**config.mk**
```make
export PLATFORM = ihp-sg13g2
export DESIGN_NAME = lsu_boot_loader
export DESIGN_NICKNAME = d
export VERILOG_FILES = /design/src/rtl/lsu_boot_loader_pkg.sv /design/src/rtl/lsu_byte_packer.sv /design/src/rtl/lsu_boot_loader.sv
export SDC_FILE = /design/constraint.sdc
export NUM_CORES = 1
export LEC_CHECK = 0
export ABC_AREA = 1
export ABC_CLOCK_PERIOD_IN_PS = 4500
export BUFFER_PORTS_ARGS = -buffer_cell sg13g2_buf_4
export CAP_MARGIN = 20
export CORE_UTILIZATION = 60
export DETAILED_ROUTE_END_ITERATION = 10
export PLACE_DENSITY_LB_ADDON = 0.1
export REMOVE_ABC_BUFFERS = 1
export SLEW_MARGIN = 5
export SYNTH_ARGS = -nofsm -noshare
export SYNTH_HDL_FRONTEND = slang
export SYNTH_SLANG_ARGS = --single-unit
```
**constraint.sdc**
```tcl
create_clock -name i_clk -period 4.5 [get_ports i_clk]
set_input_delay 0.9 -clock i_clk [delete_from_list [all_inputs] [get_ports i_clk]]
set_output_delay 0.9 -clock i_clk [all_outputs]
set_load 0.03 [all_outputs]
```
**src/rtl/lsu_boot_loader_pkg.sv**
```systemverilog
// Shared types and defaults for the LSU boot loader.
// FSM state encoding, LSU funct code and window geometry.
package lsu_boot_loader_pkg;

  typedef enum logic [2:0] {
    S_IDLE,
    S_LEN0,
    S_LEN1,
    S_DATA,
    S_WRITE,
    S_CHK,
    S_DONE,
    S_ERR
  } state_t;

  localparam logic [2:0]  FUNC_SW       = 3'b010;
  localparam logic [31:0] DEF_BASE_ADDR = 32'h0000_2000;
  localparam int          DEF_MAX_WORDS = 2048;

endpackage

```
**src/rtl/lsu_byte_packer.sv**
```systemverilog
// Packs a little-endian byte stream into 32-bit words.
// o_word is valid (combinationally) on the cycle the 4th byte is taken.
module lsu_byte_packer
  import lsu_boot_loader_pkg::*;
(
  input  logic        i_clk,
  input  logic        i_rst_n,
  input  logic        i_clr,
  input  logic        i_take,
  input  logic [7:0]  i_byte,
  output logic [31:0] o_word,
  output logic        o_word_valid
);

  logic [1:0]  r_cnt;
  logic [23:0] r_sr;

  always_ff @(posedge i_clk or negedge i_rst_n) begin
    if (!i_rst_n) begin
      r_cnt <= 2'd0;
      r_sr  <= 24'd0;
    end else if (i_clr) begin
      r_cnt <= 2'd0;
      r_sr  <= 24'd0;
    end else if (i_take) begin
      r_cnt <= r_cnt + 2'd1;
      r_sr  <= {i_byte, r_sr[23:8]};
    end
  end

  // Earlier bytes sit low, the byte being taken lands in bits 31:24
  assign o_word       = {i_byte, r_sr};
  assign o_word_valid = i_take & (r_cnt == 2'd3);

endmodule

```
**src/rtl/lsu_boot_loader.sv**
```systemverilog
// Boot loader filling data memory through the LSU store port.
// Define LSU_BOOT_LOADER_CHECKSUM_EN for a trailing XOR checksum byte.
module lsu_boot_loader
  import lsu_boot_loader_pkg::*;
#(
  parameter int ADDR_WIDTH = 32,
  parameter int DATA_WIDTH = 32,
  parameter logic [ADDR_WIDTH-1:0] BASE_ADDR =
    ADDR_WIDTH'(DEF_BASE_ADDR),
  parameter int MAX_WORDS = DEF_MAX_WORDS
) (
  input  logic                  i_clk,
  input  logic                  i_rst_n,
  input  logic                  i_start,
  input  logic                  i_byte_valid,
  input  logic [7:0]            i_byte_data,
  output logic                  o_byte_ready,
  output logic [ADDR_WIDTH-1:0] o_lsu_addr,
  output logic [2:0]            o_func,
  output logic                  o_lsu_wren,
  output logic [DATA_WIDTH-1:0] o_st_data,
  output logic                  o_cpu_hold,
  output logic                  o_done,
  output logic                  o_err
);

  state_t                r_state;
  logic [15:0]           r_len;
  logic [11:0]           r_idx;
  logic                  r_wren;
  logic [ADDR_WIDTH-1:0] r_addr;
  logic [DATA_WIDTH-1:0] r_st_data;
  logic                  r_hold;
  logic                  r_done;
  logic                  r_err;
`ifdef LSU_BOOT_LOADER_CHECKSUM_EN
  logic [7:0]            r_csum;
`endif

  logic        w_ready;
  logic        w_hs;
  logic        w_take;
  logic        w_start_ok;
  logic        w_last;
  logic [15:0] w_n;
  logic [31:0] w_word;
  logic        w_word_valid;

  assign w_ready = (r_state == S_LEN0) | (r_state == S_LEN1) |
                   (r_state == S_DATA) | (r_state == S_CHK);
  assign w_hs       = i_byte_valid & w_ready;
  assign w_take     = w_hs & (r_state == S_DATA);
  assign w_start_ok = i_start & ((r_state == S_IDLE) |
                      (r_state == S_DONE) | (r_state == S_ERR));
  assign w_n        = {i_byte_data, r_len[7:0]};
  assign w_last     = ({4'd0, r_idx} + 16'd1) >= r_len;

  lsu_byte_packer u_packer (
    .i_clk        (i_clk),
    .i_rst_n      (i_rst_n),
    .i_clr        (w_start_ok),
    .i_take       (w_take),
    .i_byte       (i_byte_data),
    .o_word       (w_word),
    .o_word_valid (w_word_valid)
  );

  always_ff @(posedge i_clk or negedge i_rst_n) begin
    if (!i_rst_n) begin
      r_state   <= S_IDLE;
      r_len     <= 16'd0;
      r_idx     <= 12'd0;
      r_wren    <= 1'b0;
      r_addr    <= '0;
      r_st_data <= '0;
      r_hold    <= 1'b0;
      r_done    <= 1'b0;
      r_err     <= 1'b0;
`ifdef LSU_BOOT_LOADER_CHECKSUM_EN
      r_csum    <= 8'd0;
`endif
    end else begin
      r_wren <= 1'b0;
      if (w_start_ok) begin
        r_state <= S_LEN0;
        r_idx   <= 12'd0;
        r_hold  <= 1'b1;
        r_done  <= 1'b0;
        r_err   <= 1'b0;
`ifdef LSU_BOOT_LOADER_CHECKSUM_EN
        r_csum  <= 8'd0;
`endif
      end else begin
        case (r_state)
          S_LEN0: begin
            if (w_hs) begin
              r_len[7:0] <= i_byte_data;
              r_state    <= S_LEN1;
            end
          end
          S_LEN1: begin
            if (w_hs) begin
              r_len <= w_n;
              if (w_n == 16'd0) begin
                r_state <= S_DONE;
                r_done  <= 1'b1;
                r_hold  <= 1'b0;
              end else if (w_n > 16'(MAX_WORDS)) begin
                r_state <= S_ERR;
                r_err   <= 1'b1;
              end else begin
                r_state <= S_DATA;
              end
            end
          end
          S_DATA: begin
`ifdef LSU_BOOT_LOADER_CHECKSUM_EN
            if (w_take)
              r_csum <= r_csum ^ i_byte_data;
`endif
            if (w_word_valid) begin
              r_state   <= S_WRITE;
              r_wren    <= 1'b1;
              r_addr    <= BASE_ADDR + (ADDR_WIDTH'(r_idx) << 2);
              r_st_data <= DATA_WIDTH'(w_word);
            end
          end
          S_WRITE: begin
            r_idx <= r_idx + 12'd1;
            if (!w_last) begin
              r_state <= S_DATA;
            end else begin
`ifdef LSU_BOOT_LOADER_CHECKSUM_EN
              r_state <= S_CHK;
`else
              r_state <= S_DONE;
              r_done  <= 1'b1;
              r_hold  <= 1'b0;
`endif
            end
          end
`ifdef LSU_BOOT_LOADER_CHECKSUM_EN
          S_CHK: begin
            if (w_hs) begin
              if (i_byte_data == r_csum) begin
                r_state <= S_DONE;
                r_done  <= 1'b1;
                r_hold  <= 1'b0;
              end else begin
                r_state <= S_ERR;
                r_err   <= 1'b1;
              end
            end
          end
`endif
          default: ;
        endcase
      end
    end
  end

  assign o_byte_ready = w_ready;
  assign o_lsu_addr   = r_addr;
  assign o_func       = FUNC_SW;
  assign o_lsu_wren   = r_wren;
  assign o_st_data    = r_st_data;
  assign o_cpu_hold   = r_hold;
  assign o_done       = r_done;
  assign o_err        = r_err;

endmodule

```
After elaboration in Yosys (flattened, before gate mapping)
Cells that the tools add are included.
- register bits after elaboration: 125
- output and inout bits: 72
- input port bits: 12
- word-level logic and storage cells: 92
- equal/unequal tests: 14
- reduce and logical (&&, ||, !) cells: 15
- bitwise logic cells: 11
- order comparisons: 2
- add/subtract/negate cells: 4
- muxes and demuxes: 34
- operators with widths (operator ; number):
    24-bit 2-to-1 mux ; 2
    12-bit 2-to-1 mux ; 2
    3-bit 2-to-1 mux ; 7
    13-bit by 16-bit >= comparator with 1-bit output ; 1
    16-bit by 12-bit > comparator with 1-bit output (second input constant) ; 1
    16-bit zero test ; 1
    1-bit 2-to-1 mux ; 16
    8-bit one-hot mux with 2 select lines ; 1
    4-bit AND reduction ; 4
    14-bit by 14-bit adder with 15-bit output (first input constant) ; 1
    12-bit by 1-bit adder with 13-bit output (second input constant) ; 1
    12-bit by 1-bit adder with 12-bit output (second input constant) ; 1
    3-bit equality test (second input constant) ; 4
    3-bit one-hot mux with 4 select lines ; 1
    2-bit nonzero test ; 5
    3-bit by 2-bit != test with 1-bit output (second input constant) ; 3
    8-bit 2-to-1 mux ; 1
    3-bit by 2-bit equality test with 1-bit output (second input constant) ; 2
    3-bit by 1-bit != test with 1-bit output (second input constant) ; 2
    3-bit AND reduction ; 2
    1-bit OR ; 5
    5-bit nonzero test ; 1
    1-bit bitwise AND ; 4
    2-bit 2-to-1 mux ; 2
    other kinds (8) ; 10

Logic depth before layout (Yosys ltp)
Gate-level depths: netlist of the first run.
- depth in word-level cells: 10
- gate-level depth with buffers: 22
- depth with buffers taken out: 22

Modules after synthesis
A second synthesis of the first run with hierarchy kept.
- cell total of the unflattened synthesis: 505
- area, all modules: 8667.3 um2
- modules (own cells, without submodules) (module ; cells an instance ; area an instance (um2) ; instances):
    lsu_boot_loader ; 391 ; 6689.6 ; 1
    lsu_byte_packer ; 114 ; 1977.7 ; 1

Worst setup path before layout of the first run
OpenSTA, ideal clock, no wires.
- path kind: input -> register
- start: in i_byte_valid
- end: reg r_state[0]
- arrival: 1745 ps
- required time: 4376 ps
- stages: 12
- setup slack: 2631 ps
- buffers on the path: 1
- cell sequence: inv_1 -> nor2_2 -> inv_1 -> nor2_1 -> buf_1 -> inv_1 -> nand2b_1 -> nand3_1 -> inv_1 -> nand2_1 -> nor2_1 -> a21oi_1
- longest elaborated chain between the ends: 5
- elaborated cells on any way between the ends: 7
- RTL lines (what ; line ; RTL):
    from (decl) ; lsu_boot_loader.sv:15 ; input logic i_byte_valid,
    1-bit bitwise AND * ; lsu_boot_loader.sv:51 ; assign w_hs = i_byte_valid & w_ready;
    1-bit bitwise AND ; lsu_boot_loader.sv:52 ; assign w_take = w_hs & (r_state == S_DATA);
    1-bit bitwise AND ; lsu_byte_packer.sv:33 ; assign o_word_valid = i_take & (r_cnt == 2'd3);
    3-bit by 1-bit != test with 1-bit output (no line) ; -- ;
    4-bit AND reduction (no line) * ; -- ;
    to (signal assigned) ; lsu_boot_loader.sv:70 ; r_state <= S_IDLE;
    to (signal assigned) ; lsu_boot_loader.sv:85 ; r_state <= S_LEN0;
    to (signal assigned) ; lsu_boot_loader.sv:98 ; r_state <= S_LEN1;
    to (decl) ; lsu_boot_loader.sv:27 ; state_t r_state;
Mark *: on every way between the ends. The rest lies on a longest branch, timed or not.
A chain may end at the register's enable or synchronous reset.

Worst setup path after layout of the first run
- start: in i_byte_valid
- end: reg r_addr[3] (netlist: o_lsu_addr[3])
- longest elaborated chain between the ends: 4
- RTL lines (what ; line ; RTL):
    1-bit bitwise AND ; lsu_boot_loader.sv:51 ;
    1-bit bitwise AND ; lsu_boot_loader.sv:52 ;
    1-bit bitwise AND ; lsu_byte_packer.sv:33 ;
    3-bit AND reduction (no line) ; -- ;
    to (signal assigned) ; lsu_boot_loader.sv:124 ; r_addr <= BASE_ADDR + (ADDR_WIDTH'(r_idx) << 2);
    to (decl) ; lsu_boot_loader.sv:31 ; logic [ADDR_WIDTH-1:0] r_addr;
Every way passes these cells.

==> results.yml, run 1 <==
outcome:
  status: "finished with violations"
  violations: "max-fanout violations"
floorplanning:
  die_area_um2: 23810
  n_tap_cell: 0
  core_area_um2: 13890
  die_h_um: 154.3
  row_count: 31
  io-pin-count: 84
  die_x_um: 154.3
  start_util_pct: 61.46
synth:
  syn_inst: 529
  yosysWarnings: 1
  ys_seq_elements: 106
  yosysUniqueCellTypes: 27
  syn_avg_cell_area_um2: 16.14
  ys_seq_area_share_pct: 60.82
  synth_area_um2: 8539
placed_design:
  dp_hpwl_mm: 11.94
  numPortBuffers: 61
  place_inst: 614
  gp_congestion: 0.5199
detailed_routing:
  wl_per_cell_um: 23.57
  drt_pass1_iterations: 4
  wl_mm: 15.01
  ant_nets: 0
  avgViaCountPerCell: 5.823
  top_layer: "Metal5"
  drtIter0Drc: 187
  metal4_length_um: 528
  vias: 3709
  metal3_length_mm: 6.490
  remaining_drc_errors: 0
  wl_metal2_mm: 7.934
clock_network:
  h-tree-depth: 4
  cts_tree: "built"
  clock-sinks: 106
  clk_latency_ps: 340
  ctsHoldBuffers: 0
  ctsResizeCount: 0
  cts.path.max_buffers: 2
  path_clk_slew_ps: 40
  cts_made_buffers: 17
  root_buffer: "buf_4"
  cts_setup_buffers: 0
power_and_ir_drop:
  cellPowerDensity_nw_per_um2: 334.6
  power_mw: 3.351
  power_leakage_nw: 302.6
  peakVddDrop_mv: 4.066
worst_setup_path:
  slowest_delay_ps: 200
  slowest_stage: "mux2_2"
  crit_buf_inv: 7
  critical_path_class: "in2reg"
  worst_ep_arrival_time_ps: 2250
  crit_path_end_kind: "flip-flop"
  path_max_fanout: 7
  startpoint_type: "input pin"
  critPathRequiredTime_ps: 4720
  path_cells: "buf_4, inv_1, nor2_2, inv_1, nor2_1, buf_1, buf_1, buf_1, buf_1, mux2_2"
  cpLargestDelayFamily: "buffers and inverters"
  crit_top_cell: "buf_1"
timing:
  max_freq_mhz: 494.0
  fin_crit_ps: 2024
  fin_skew_ps: 8.266
  fanout_violations: 1
  hold_viol: 0
  worst_pin_slew_ps: 374.4
  slew_viol_final: 0
  setup_tns_ps: 0
  setup-violations-final: 0
  rsz0062_at_grt: "false"
  relSlewSlack_pct: 85.07
  timing.final.crit_share_pct: 44.98
run:
  drv_cap: 0
global_route:
  grt_max_degree: 17
  antenna_found_initial: 0
  grt.overflow.total: 0
  grt_use_total_pct: 8.882
  grt_pass1_vias: 3849
  grt_pass1_wl_mm: 24.29
layout:
  fin_util_pct: 72.09
  final_cell_count_no_fill: 637
  final_common_cell: "dfrbpq_1"
  final.fill_count: 637
  area_growth_syn_to_layout_pct: 17.30
  nets: 645
  final_cell_mix: "dfrbpq_1 (106), nand2_1 (86), nor2_1 (73)"
  antenna_cells: 0
  drive_gt1_share_pct: 14.44
min_path:
  holdCritPathClass: "reg2reg"
cell families after synthesis:
| group | Yosys count | share of synthesized area (%) |
|---|---|---|
| buffers and inverters | 103 | 7.501 |
| other | 2 | 0.1700 |
| AND/OR/NAND/NOR | 198 | 18.25 |
| XOR/XNOR | 4 | 0.6800 |
| AO/OA/AOI/OAI | 115 | 12.35 |
| flip-flops | 106 | 60.82 |
| multiplexers | 1 | 0.2337 |
worst reg2reg max path, stage delays in order, from the launching register on:
cell	delay (ps)
dfrbpq_1	240
nand2_2	100
nor2b_2	80
nand3_1	170
nor2_2	100
nand4_1	220
nor2_2	140
nand2_2	80
xnor2_1	130
a22oi_1	90
nand2_1	80
nand2_2	40
nand2_2	50
nand2_2	50
nand3_1	100
nand2_1	60
nand2_1	60
area by class of cell:
type	instances	area [um2]	area share (%)
inverter	64	350.2	3.496
timing repair buffer	104	1198	11.96
clock inverter	6	32.66	0.3261
multi-input combinational	318	2691	26.87
tie	22	159.7	1.594
sequential	106	5193	51.85
clock buffer	17	391.9	3.913
sequential cells by signal, summed over array words and instances, names as in the netlist:
register        count
o_lsu_addr         13
r_len              16
r_state             3
o_err               1
u_packer.r_sr      24
o_st_data          32
o_lsu_wren          1
o_cpu_hold          1
o_done              1
r_idx              12
u_packer.r_cnt      2
routing by layer:
layer   track usage, %  vias up
Metal4          0.1155        6
Metal3           13.86       86
Metal5               0        -
Metal2           22.59     1671
Metal1               -     1946
through the flow:
step / hold slack [ps] / instance area, um2 / setup slack, ps
after global routing: 298.4 / 10020 / 2340
after CTS: 285.6 / 10020 / 2493
after floorplan: 264.6 / 8393 / 706.0
final: 285.5 / 10020 / 2476
after detailed placement: 277.2 / 9591 / 2142
after global placement: 271.3 / 9591 / 2221
cells in the mapped netlist:
cell type,instances,area (um2)
dfrbpq_1,106,5193
nand2_1,86,624.2
nor2_1,73,529.8
inv_1,63,342.9
a21oi_1,61,553.4
o21ai_1,50,453.6
buf_1,38,275.8
nand3_1,9,81.65
nand2_2,5,54.43
nor2_2,5,54.43
nand4_1,4,43.55
nor3_1,4,36.29
xnor2_1,4,58.06
nand2b_1,3,27.22
nor4_1,3,32.66
a21o_1,2,25.40
a22oi_1,2,21.70
or2_1,2,18.14
buf_4,1,14.52
inv_2,1,7.258
mux2_2,1,19.96
nand3b_1,1,12.70
nor2b_1,1,9.072
nor2b_2,1,12.70
nor4_2,1,21.77
tiehi,1,7.258
tielo,1,7.258
path summary, 6_finish.rpt:
path / start / endpoint / slack, ps / cells after the start
setup / recovery: i_byte_valid / o_lsu_addr[3] / 2480 / 10
max in group asynchronous: i_rst_n / r_len[13] / 3020 / 4
hold / removal: u_packer.r_sr[20] / u_packer.r_sr[12] / 290 / 2
setup reg to reg: r_idx[1] / o_cpu_hold / 2580 / 16
min in group asynchronous: i_rst_n / r_idx[10] / 750 / 1
hold reg to reg: u_packer.r_sr[20] / u_packer.r_sr[12] / 290 / 2
where the power goes:
group / total [mW] / internal (mW) / switching [mW]
sequential: 1.92 / 1.77 / 0.147
combinational: 0.937 / 0.373 / 0.564
clock: 0.494 / 0.272 / 0.221
total: 3.35 / 2.42 / 0.932
(Power assumes the default switching activity.)
==> run 2: changes to the inputs <==
- ABC_AREA: 1 -> 0
- ABC_CLOCK_PERIOD_IN_PS: 4500 -> 2050
- CORE_UTILIZATION: 60 -> 57
- clock period: 4.5 -> 2.05 ns (I/O delays scaled with it)
==> run 2 against run 1 <==
Compared with the run above:
- the flow still finishes with violations (max-fanout violations)
- worst setup slack worse by 2100 ps
- hold slack got worse by 12 ps
- combinational power up 29%
- first-iteration DRC count up 21%
- critical endpoint is now o_done
- highest routed layer is now Metal4
==> results.yml, run 2 <==
floorplanning:
  n_tap_cell: 0
  start_util_pct: 58.69
  core_area_um2: 15930
  die_area_um2: 26590
  die_h_um: 163.1
  die_x_um: 163.1
  io-pin-count: 84
  row_count: 33
placed_design:
  placed_cell_area_um2: 10240
  gp_congestion: 0.5091
  dp_hpwl_mm: 12.62
  numPortBuffers: 61
  place_inst: 592
clock_network:
  path_clk_slew_ps: 40
  h-tree-depth: 4
  ctsHoldBuffers: 0
  cts_tree: "built"
  ctsResizeCount: 0
  clock-sinks: 106
  clk_latency_ps: 340
  cts.path.max_buffers: 2
  cts_made_buffers: 17
  root_buffer: "buf_4"
  cts_setup_buffers: 0
layout:
  final_cell_mix: "dfrbpq_1 (106), nand2_1 (74), buf_4 (62)"
  drive_gt1_share_pct: 13.98
  final_area_um2: 10670
  final.fill_count: 734
  antenna_cells: 0
  area_growth_syn_to_layout_pct: 14.09
  final_cell_count_no_fill: 615
  nets: 623
  largest_reg_flops: 32
  fin_util_pct: 66.96
  final_common_cell: "dfrbpq_1"
timing:
  relSlewSlack_pct: 75.19
  fin_skew_ps: 4.619
  fin_crit_ps: 1636
  setup-violations-final: 0
  rsz0062_at_grt: "false"
  setup_tns_ps: 0
  hold_viol: 0
  max_freq_mhz: 611.4
  worst_pin_slew_ps: 622.0
  fanout_violations: 1
  slew_viol_final: 0
  timing.final.crit_share_pct: 79.78
worst_setup_path:
  crit_path_end_kind: "flip-flop"
  worst_ep_arrival_time_ps: 1850
  path_cells: "nand3_1, nor4_2, mux2_1, a221oi_1, nand2_1, o21ai_1, nor3_2, or3_1"
  slowest_stage: "dfrbpq_1"
  path_max_fanout: 7
  critPathRequiredTime_ps: 2270
  startpoint_type: "flip-flop"
  slowest_delay_ps: 250
  critical_path_class: "reg2reg"
min_path:
  holdCritPathClass: "in2reg"
synth:
  syn_inst: 512
  yosysUniqueCellTypes: 36
  syn_avg_cell_area_um2: 18.26
  synth-main-ff-cell: "dfrbpq_1"
  synth.area.top_cells: "dfrbpq_1 (56%), mux2_1 (10%), nand2_1 (5.7%)"
  yosysWarnings: 1
  ys_seq_elements: 106
  post-synth-top-area-cell: "dfrbpq_1"
  yosysTopAreaCellShare_pct: 55.55
  yosysMostFrequentCell: "dfrbpq_1"
  synth_area_um2: 9348
  synth_common_cells: "dfrbpq_1 (106), nand2_1 (74), mux2_1 (52), a21oi_1 (43), buf_1 (42)"
  ys_seq_area_share_pct: 55.55
detailed_routing:
  wl_metal2_mm: 8.490
  remaining_drc_errors: 0
  drtIter0Drc: 227
  wl_per_cell_um: 26.32
  top_layer: "Metal4"
  vias: 3878
  metal4_length_um: 654
  metal3_length_mm: 7.043
  drt_pass1_iterations: 4
  wl_mm: 16.19
  ant_nets: 0
  avgViaCountPerCell: 6.306
power_and_ir_drop:
  power_mw: 5.899
  power_leakage_nw: 400.9
  cellPowerDensity_nw_per_um2: 553.1
  peakVddDrop_mv: 12.46
outcome:
  status: "finished with violations"
  violations: "max-fanout violations"
global_route:
  antenna_found_initial: 0
  grt_pass1_wl_mm: 26.34
  grt_use_total_pct: 8.631
  grt_max_degree: 17
  grt.overflow.total: 0
  grt_pass1_vias: 4010
run:
  drv_cap: 0
==> run 2: where the power goes <==
group | total, mW | switching, mW | internal [mW]
Combinational | 1.21 | 0.683 | 0.526
Clock | 1.09 | 0.490 | 0.598
Sequential | 3.60 | 0.240 | 3.36
Total | 5.90 | 1.41 | 4.49
==> run 2: worst max-delay path: cells and delay by family, from the launching register on <==
kind | cells | cell delay, ps
AOI/OAI and AO/OA | 2 | 270
DFF | 1 | 250
muxes | 1 | 210
and+or+nand+nor | 5 | 780
==> run 2: kinds of logic (layout without fill, tap and decap cells) <==
| family | after synthesis | after routing | synth area share (%) |
|---|---|---|---|
| mux | 52 | 52 | 10.09 |
| flops | 106 | 106 | 55.55 |
| simple gates | 171 | 171 | 15.78 |
| xor+xnor | 8 | 8 | 1.242 |
| buf+inv | 75 | 158 | 6.871 |
| compound gates | 98 | 98 | 10.30 |
| other cells | 2 | 22 | 0.1553 |
==> run 2: final cells by class <==
class                      instances  area [um2]  share of cell area (%)
tie                               22       159.7                   1.497
clock inverter                     6       32.66                  0.3062
clock buffer                      17       391.9                   3.675
multi-input combinational        329        3498                   32.80
inverter                          20       110.7                   1.038
timing repair buffer             115        1279                   11.99
sequential                       106        5193                   48.69
==> run 2: per-stage QoR <==
stage                     hold slack (ps)  worst slack [ps]
after floorplan                     277.5             -1447
after global placement              276.5             378.3
after detailed placement            280.9             321.0
after CTS                           255.3             398.7
after global routing                234.9             218.3
final                               273.0             414.5
==> run 2: routing by layer <==
metal	up-vias	global-route usage [%]
Metal1	1993	-
Metal2	1769	22.44
Metal3	116	13.01
Metal4	0	0.1379
Metal5	-	0
==> run 2: final timing paths <==
path                                      from                 to  slack (ps)  cells past startpoint
worst max-delay path                  r_idx[2]             o_done         410                      8
worst min-delay path            i_byte_data[4]           r_len[4]         270                      3
worst max register to register        r_idx[2]             o_done         410                      8
worst min register to register   o_lsu_addr[7]      o_lsu_addr[7]         290                      2
max in group asynchronous              i_rst_n  u_packer.r_sr[17]        1190                      3
min in group asynchronous              i_rst_n          r_idx[10]         290                      1
==> run 3: changes to the inputs <==
- ABC_AREA: 0 -> 1
- ABC_CLOCK_PERIOD_IN_PS: 2050 -> 1500
- CORE_UTILIZATION: 57 -> 50
- clock period: 2.05 -> 1.5 ns (I/O delays scaled with it)
==> run 3 against run 2 <==
Compared with the run above:
- fmax is 0.53% lower
- utilization is 4.7 points lower
- register-to-register slack worse by 560 ps
- via count is 2.3% lower
- flip-flop and latch count stayed put
- clock skew is 1.8 ps lower
- hold slack worse by 140 ps
- critical path type unchanged
- combinational power is 140% higher
- the run ends with max-fanout violations, negative setup slack unresolved
- worst setup slack worse by 560 ps
- sequential power is 59% higher
==> results.yml, run 3 (synthesis gave the netlist of run 1 again) <==
outcome:
  status: "finished with violations"
  violations: "max-fanout violations, negative setup slack"
power_and_ir_drop:
  cellPowerDensity_nw_per_um2: 973.5
  power_frac_seq_pct: 56.6
  peakVddDrop_mv: 12.87
  p_comb_share_pct: 28.7
  power_leakage_nw: 445.7
  power_switching_mw: 2.781
  power_mw: 10.13
  p_int_mw: 7.348
  pwr-share-clk_pct: 14.7
  p_sw_share_pct: 27.46
detailed_routing:
  remaining_drc_errors: 0
  wl_per_cell_um: 22.46
  ant_nets: 0
  drt_pass1_iterations: 4
  avgViaCountPerCell: 5.561
  drtIter0Drc: 181
  wl_mm: 15.30
  vias: 3787
timing:
  fin_crit_ps: 1644
  fin_ws_ps: -144.2
  worst_pin_slew_ps: 309.3
  slew_viol_final: 0
  fin_skew_ps: 2.863
  timing.final.crit_share_pct: 109.6
  hold_viol: 0
  rsz0062_at_grt: "true"
  setup-violations-final: 4
  relSlewSlack_pct: 87.66
  max_freq_mhz: 608.2
  fanout_violations: 1
clock_network:
  clock-sinks: 106
  clk_latency_ps: 340
  path_clk_slew_ps: 40
  root_buffer: "buf_4"
  cts_made_buffers: 17
  ctsHoldBuffers: 0
  cts_tree: "built"
  h-tree-depth: 4
  cts.path.max_buffers: 2
worst_setup_path:
  worst_ep_arrival_time_ps: 1870
  startpoint_type: "flip-flop"
  path_max_fanout: 3
  critPathRequiredTime_ps: 1720
  critical_path_class: "reg2reg"
  crit_path_end_kind: "flip-flop"
  rrSetupSlack_ps: -140
layout:
  final_common_cell: "dfrbpq_1"
  drive_gt1_share_pct: 16.74
  nets: 689
  final_area_um2: 10410
  final_cell_count_no_fill: 681
  final_cell_mix: "dfrbpq_1 (104), nand2_1 (85), nor2_1 (71)"
  antenna_cells: 0
  fin_util_pct: 62.24
  largest_reg_flops: 32
  area_growth_syn_to_layout_pct: 21.87
global_route:
  grt_max_degree: 17
  grt_use_total_pct: 7.844
  grt_pass1_vias: 4022
  antenna_found_initial: 0
  grt_pass1_wl_mm: 25.09
  grt.overflow.total: 0
floorplanning:
  n_tap_cell: 0
  die_x_um: 165.7
  row_count: 34
  core_area_um2: 16720
  die_area_um2: 27450
  die_h_um: 165.7
  io-pin-count: 84
  start_util_pct: 51.07
placed_design:
  post-place-ws_ps: -141.4
  numPortBuffers: 61
  gp_congestion: 0.5329
  dp_hpwl_mm: 12.11
  placed_cell_area_um2: 9898
  place_inst: 652
min_path:
  holdCritPathClass: "in2reg"
run:
  drv_cap: 0
## run 3: cell count changes in the layout (fill, tap and decap cells not counted), moves of 11 or more
cell | previous run | this run
o21ai_1 | 33 | 50
mux2_1 | 52 | 0
nor2_1 | 26 | 71
nand2_1 | 74 | 85
buf_2 | 1 | 14
buf_1 | 53 | 70
a21oi_1 | 43 | 61
inv_1 | 25 | 69
## run 3: cell type report
class / count / area (um2)
Inverter: 64 / 350.2
Timing Repair Buffer: 148 / 1573
Clock buffer: 17 / 391.9
Tie cell: 22 / 159.7
Fill cell: 910 / 6312
Sequential cell: 106 / 5196
Multi-Input combinational cell: 318 / 2702
Clock inverter: 6 / 32.66
## run 3: layer usage
| layer | vias to the layer above | global-route usage (%) | wire (um) |
|---|---|---|---|
| Metal3 | 41 | 12.48 | 6777 |
| Metal5 | - | 0 | 21 |
| Metal2 | 1710 | 19.74 | 8345 |
| Metal4 | 2 | 0 | 151 |
| Metal1 | 2034 | - | - |
## run 3: critical path, cell delays in order (launching register included)
cell      delay (ps)
dfrbpq_2         200
nand2_2           60
nor2b_2           60
nand3_1          110
nor2_2            80
nand4_1           90
buf_2            110
nor2_2            90
nand2_2           80
xnor2_1          140
a22oi_1          110
nand2_2           70
nand2_2           40
nand2_2           50
nand2_2           50
nand3_1           90
nand2_1           50
nand2_1           40
## run 3: stage by stage
| step | hold slack (ps) | TNS, ps |
|---|---|---|
| 2_1_floorplan | 264.6 | -68110 |
| 3_3_place_gp | 272.5 | -307.6 |
| 3_5_place_dp | 280.4 | -474.6 |
| 4_1_cts | 120.6 | -395.0 |
| 5_1_grt | 114.3 | -3391 |
| 6_report | 129.3 | -492.9 |
## run 3: what timing repair did
item	in CTS	in global routing
pin swaps	3	2
gates resized for setup	7	5
endpoints found under the setup margin	4	43
setup buffers	5	3
## run 3: final timing paths
check	from	cells after the start	to
worst max register to register	r_idx[0]	17	o_cpu_hold
min in group asynchronous	i_rst_n	1	r_len[10]
worst min-delay path	i_byte_data[2]	3	u_packer.r_sr[18]
max in group asynchronous	i_rst_n	3	u_packer.r_sr[9]
worst min register to register	u_packer.r_sr[23]	2	u_packer.r_sr[15]
worst max-delay path	r_idx[0]	17	o_cpu_hold
## run 3: power groups by stage
stage	clock network (mW)	logic (mW)	registers (mW)
floorplan	0	1.06	6.25
global placement	0	2.84	5.74
detailed placement	0	2.89	5.77
CTS	1.52	2.92	5.74
global route	1.62	3.21	5.82
finish	1.49	2.91	5.73
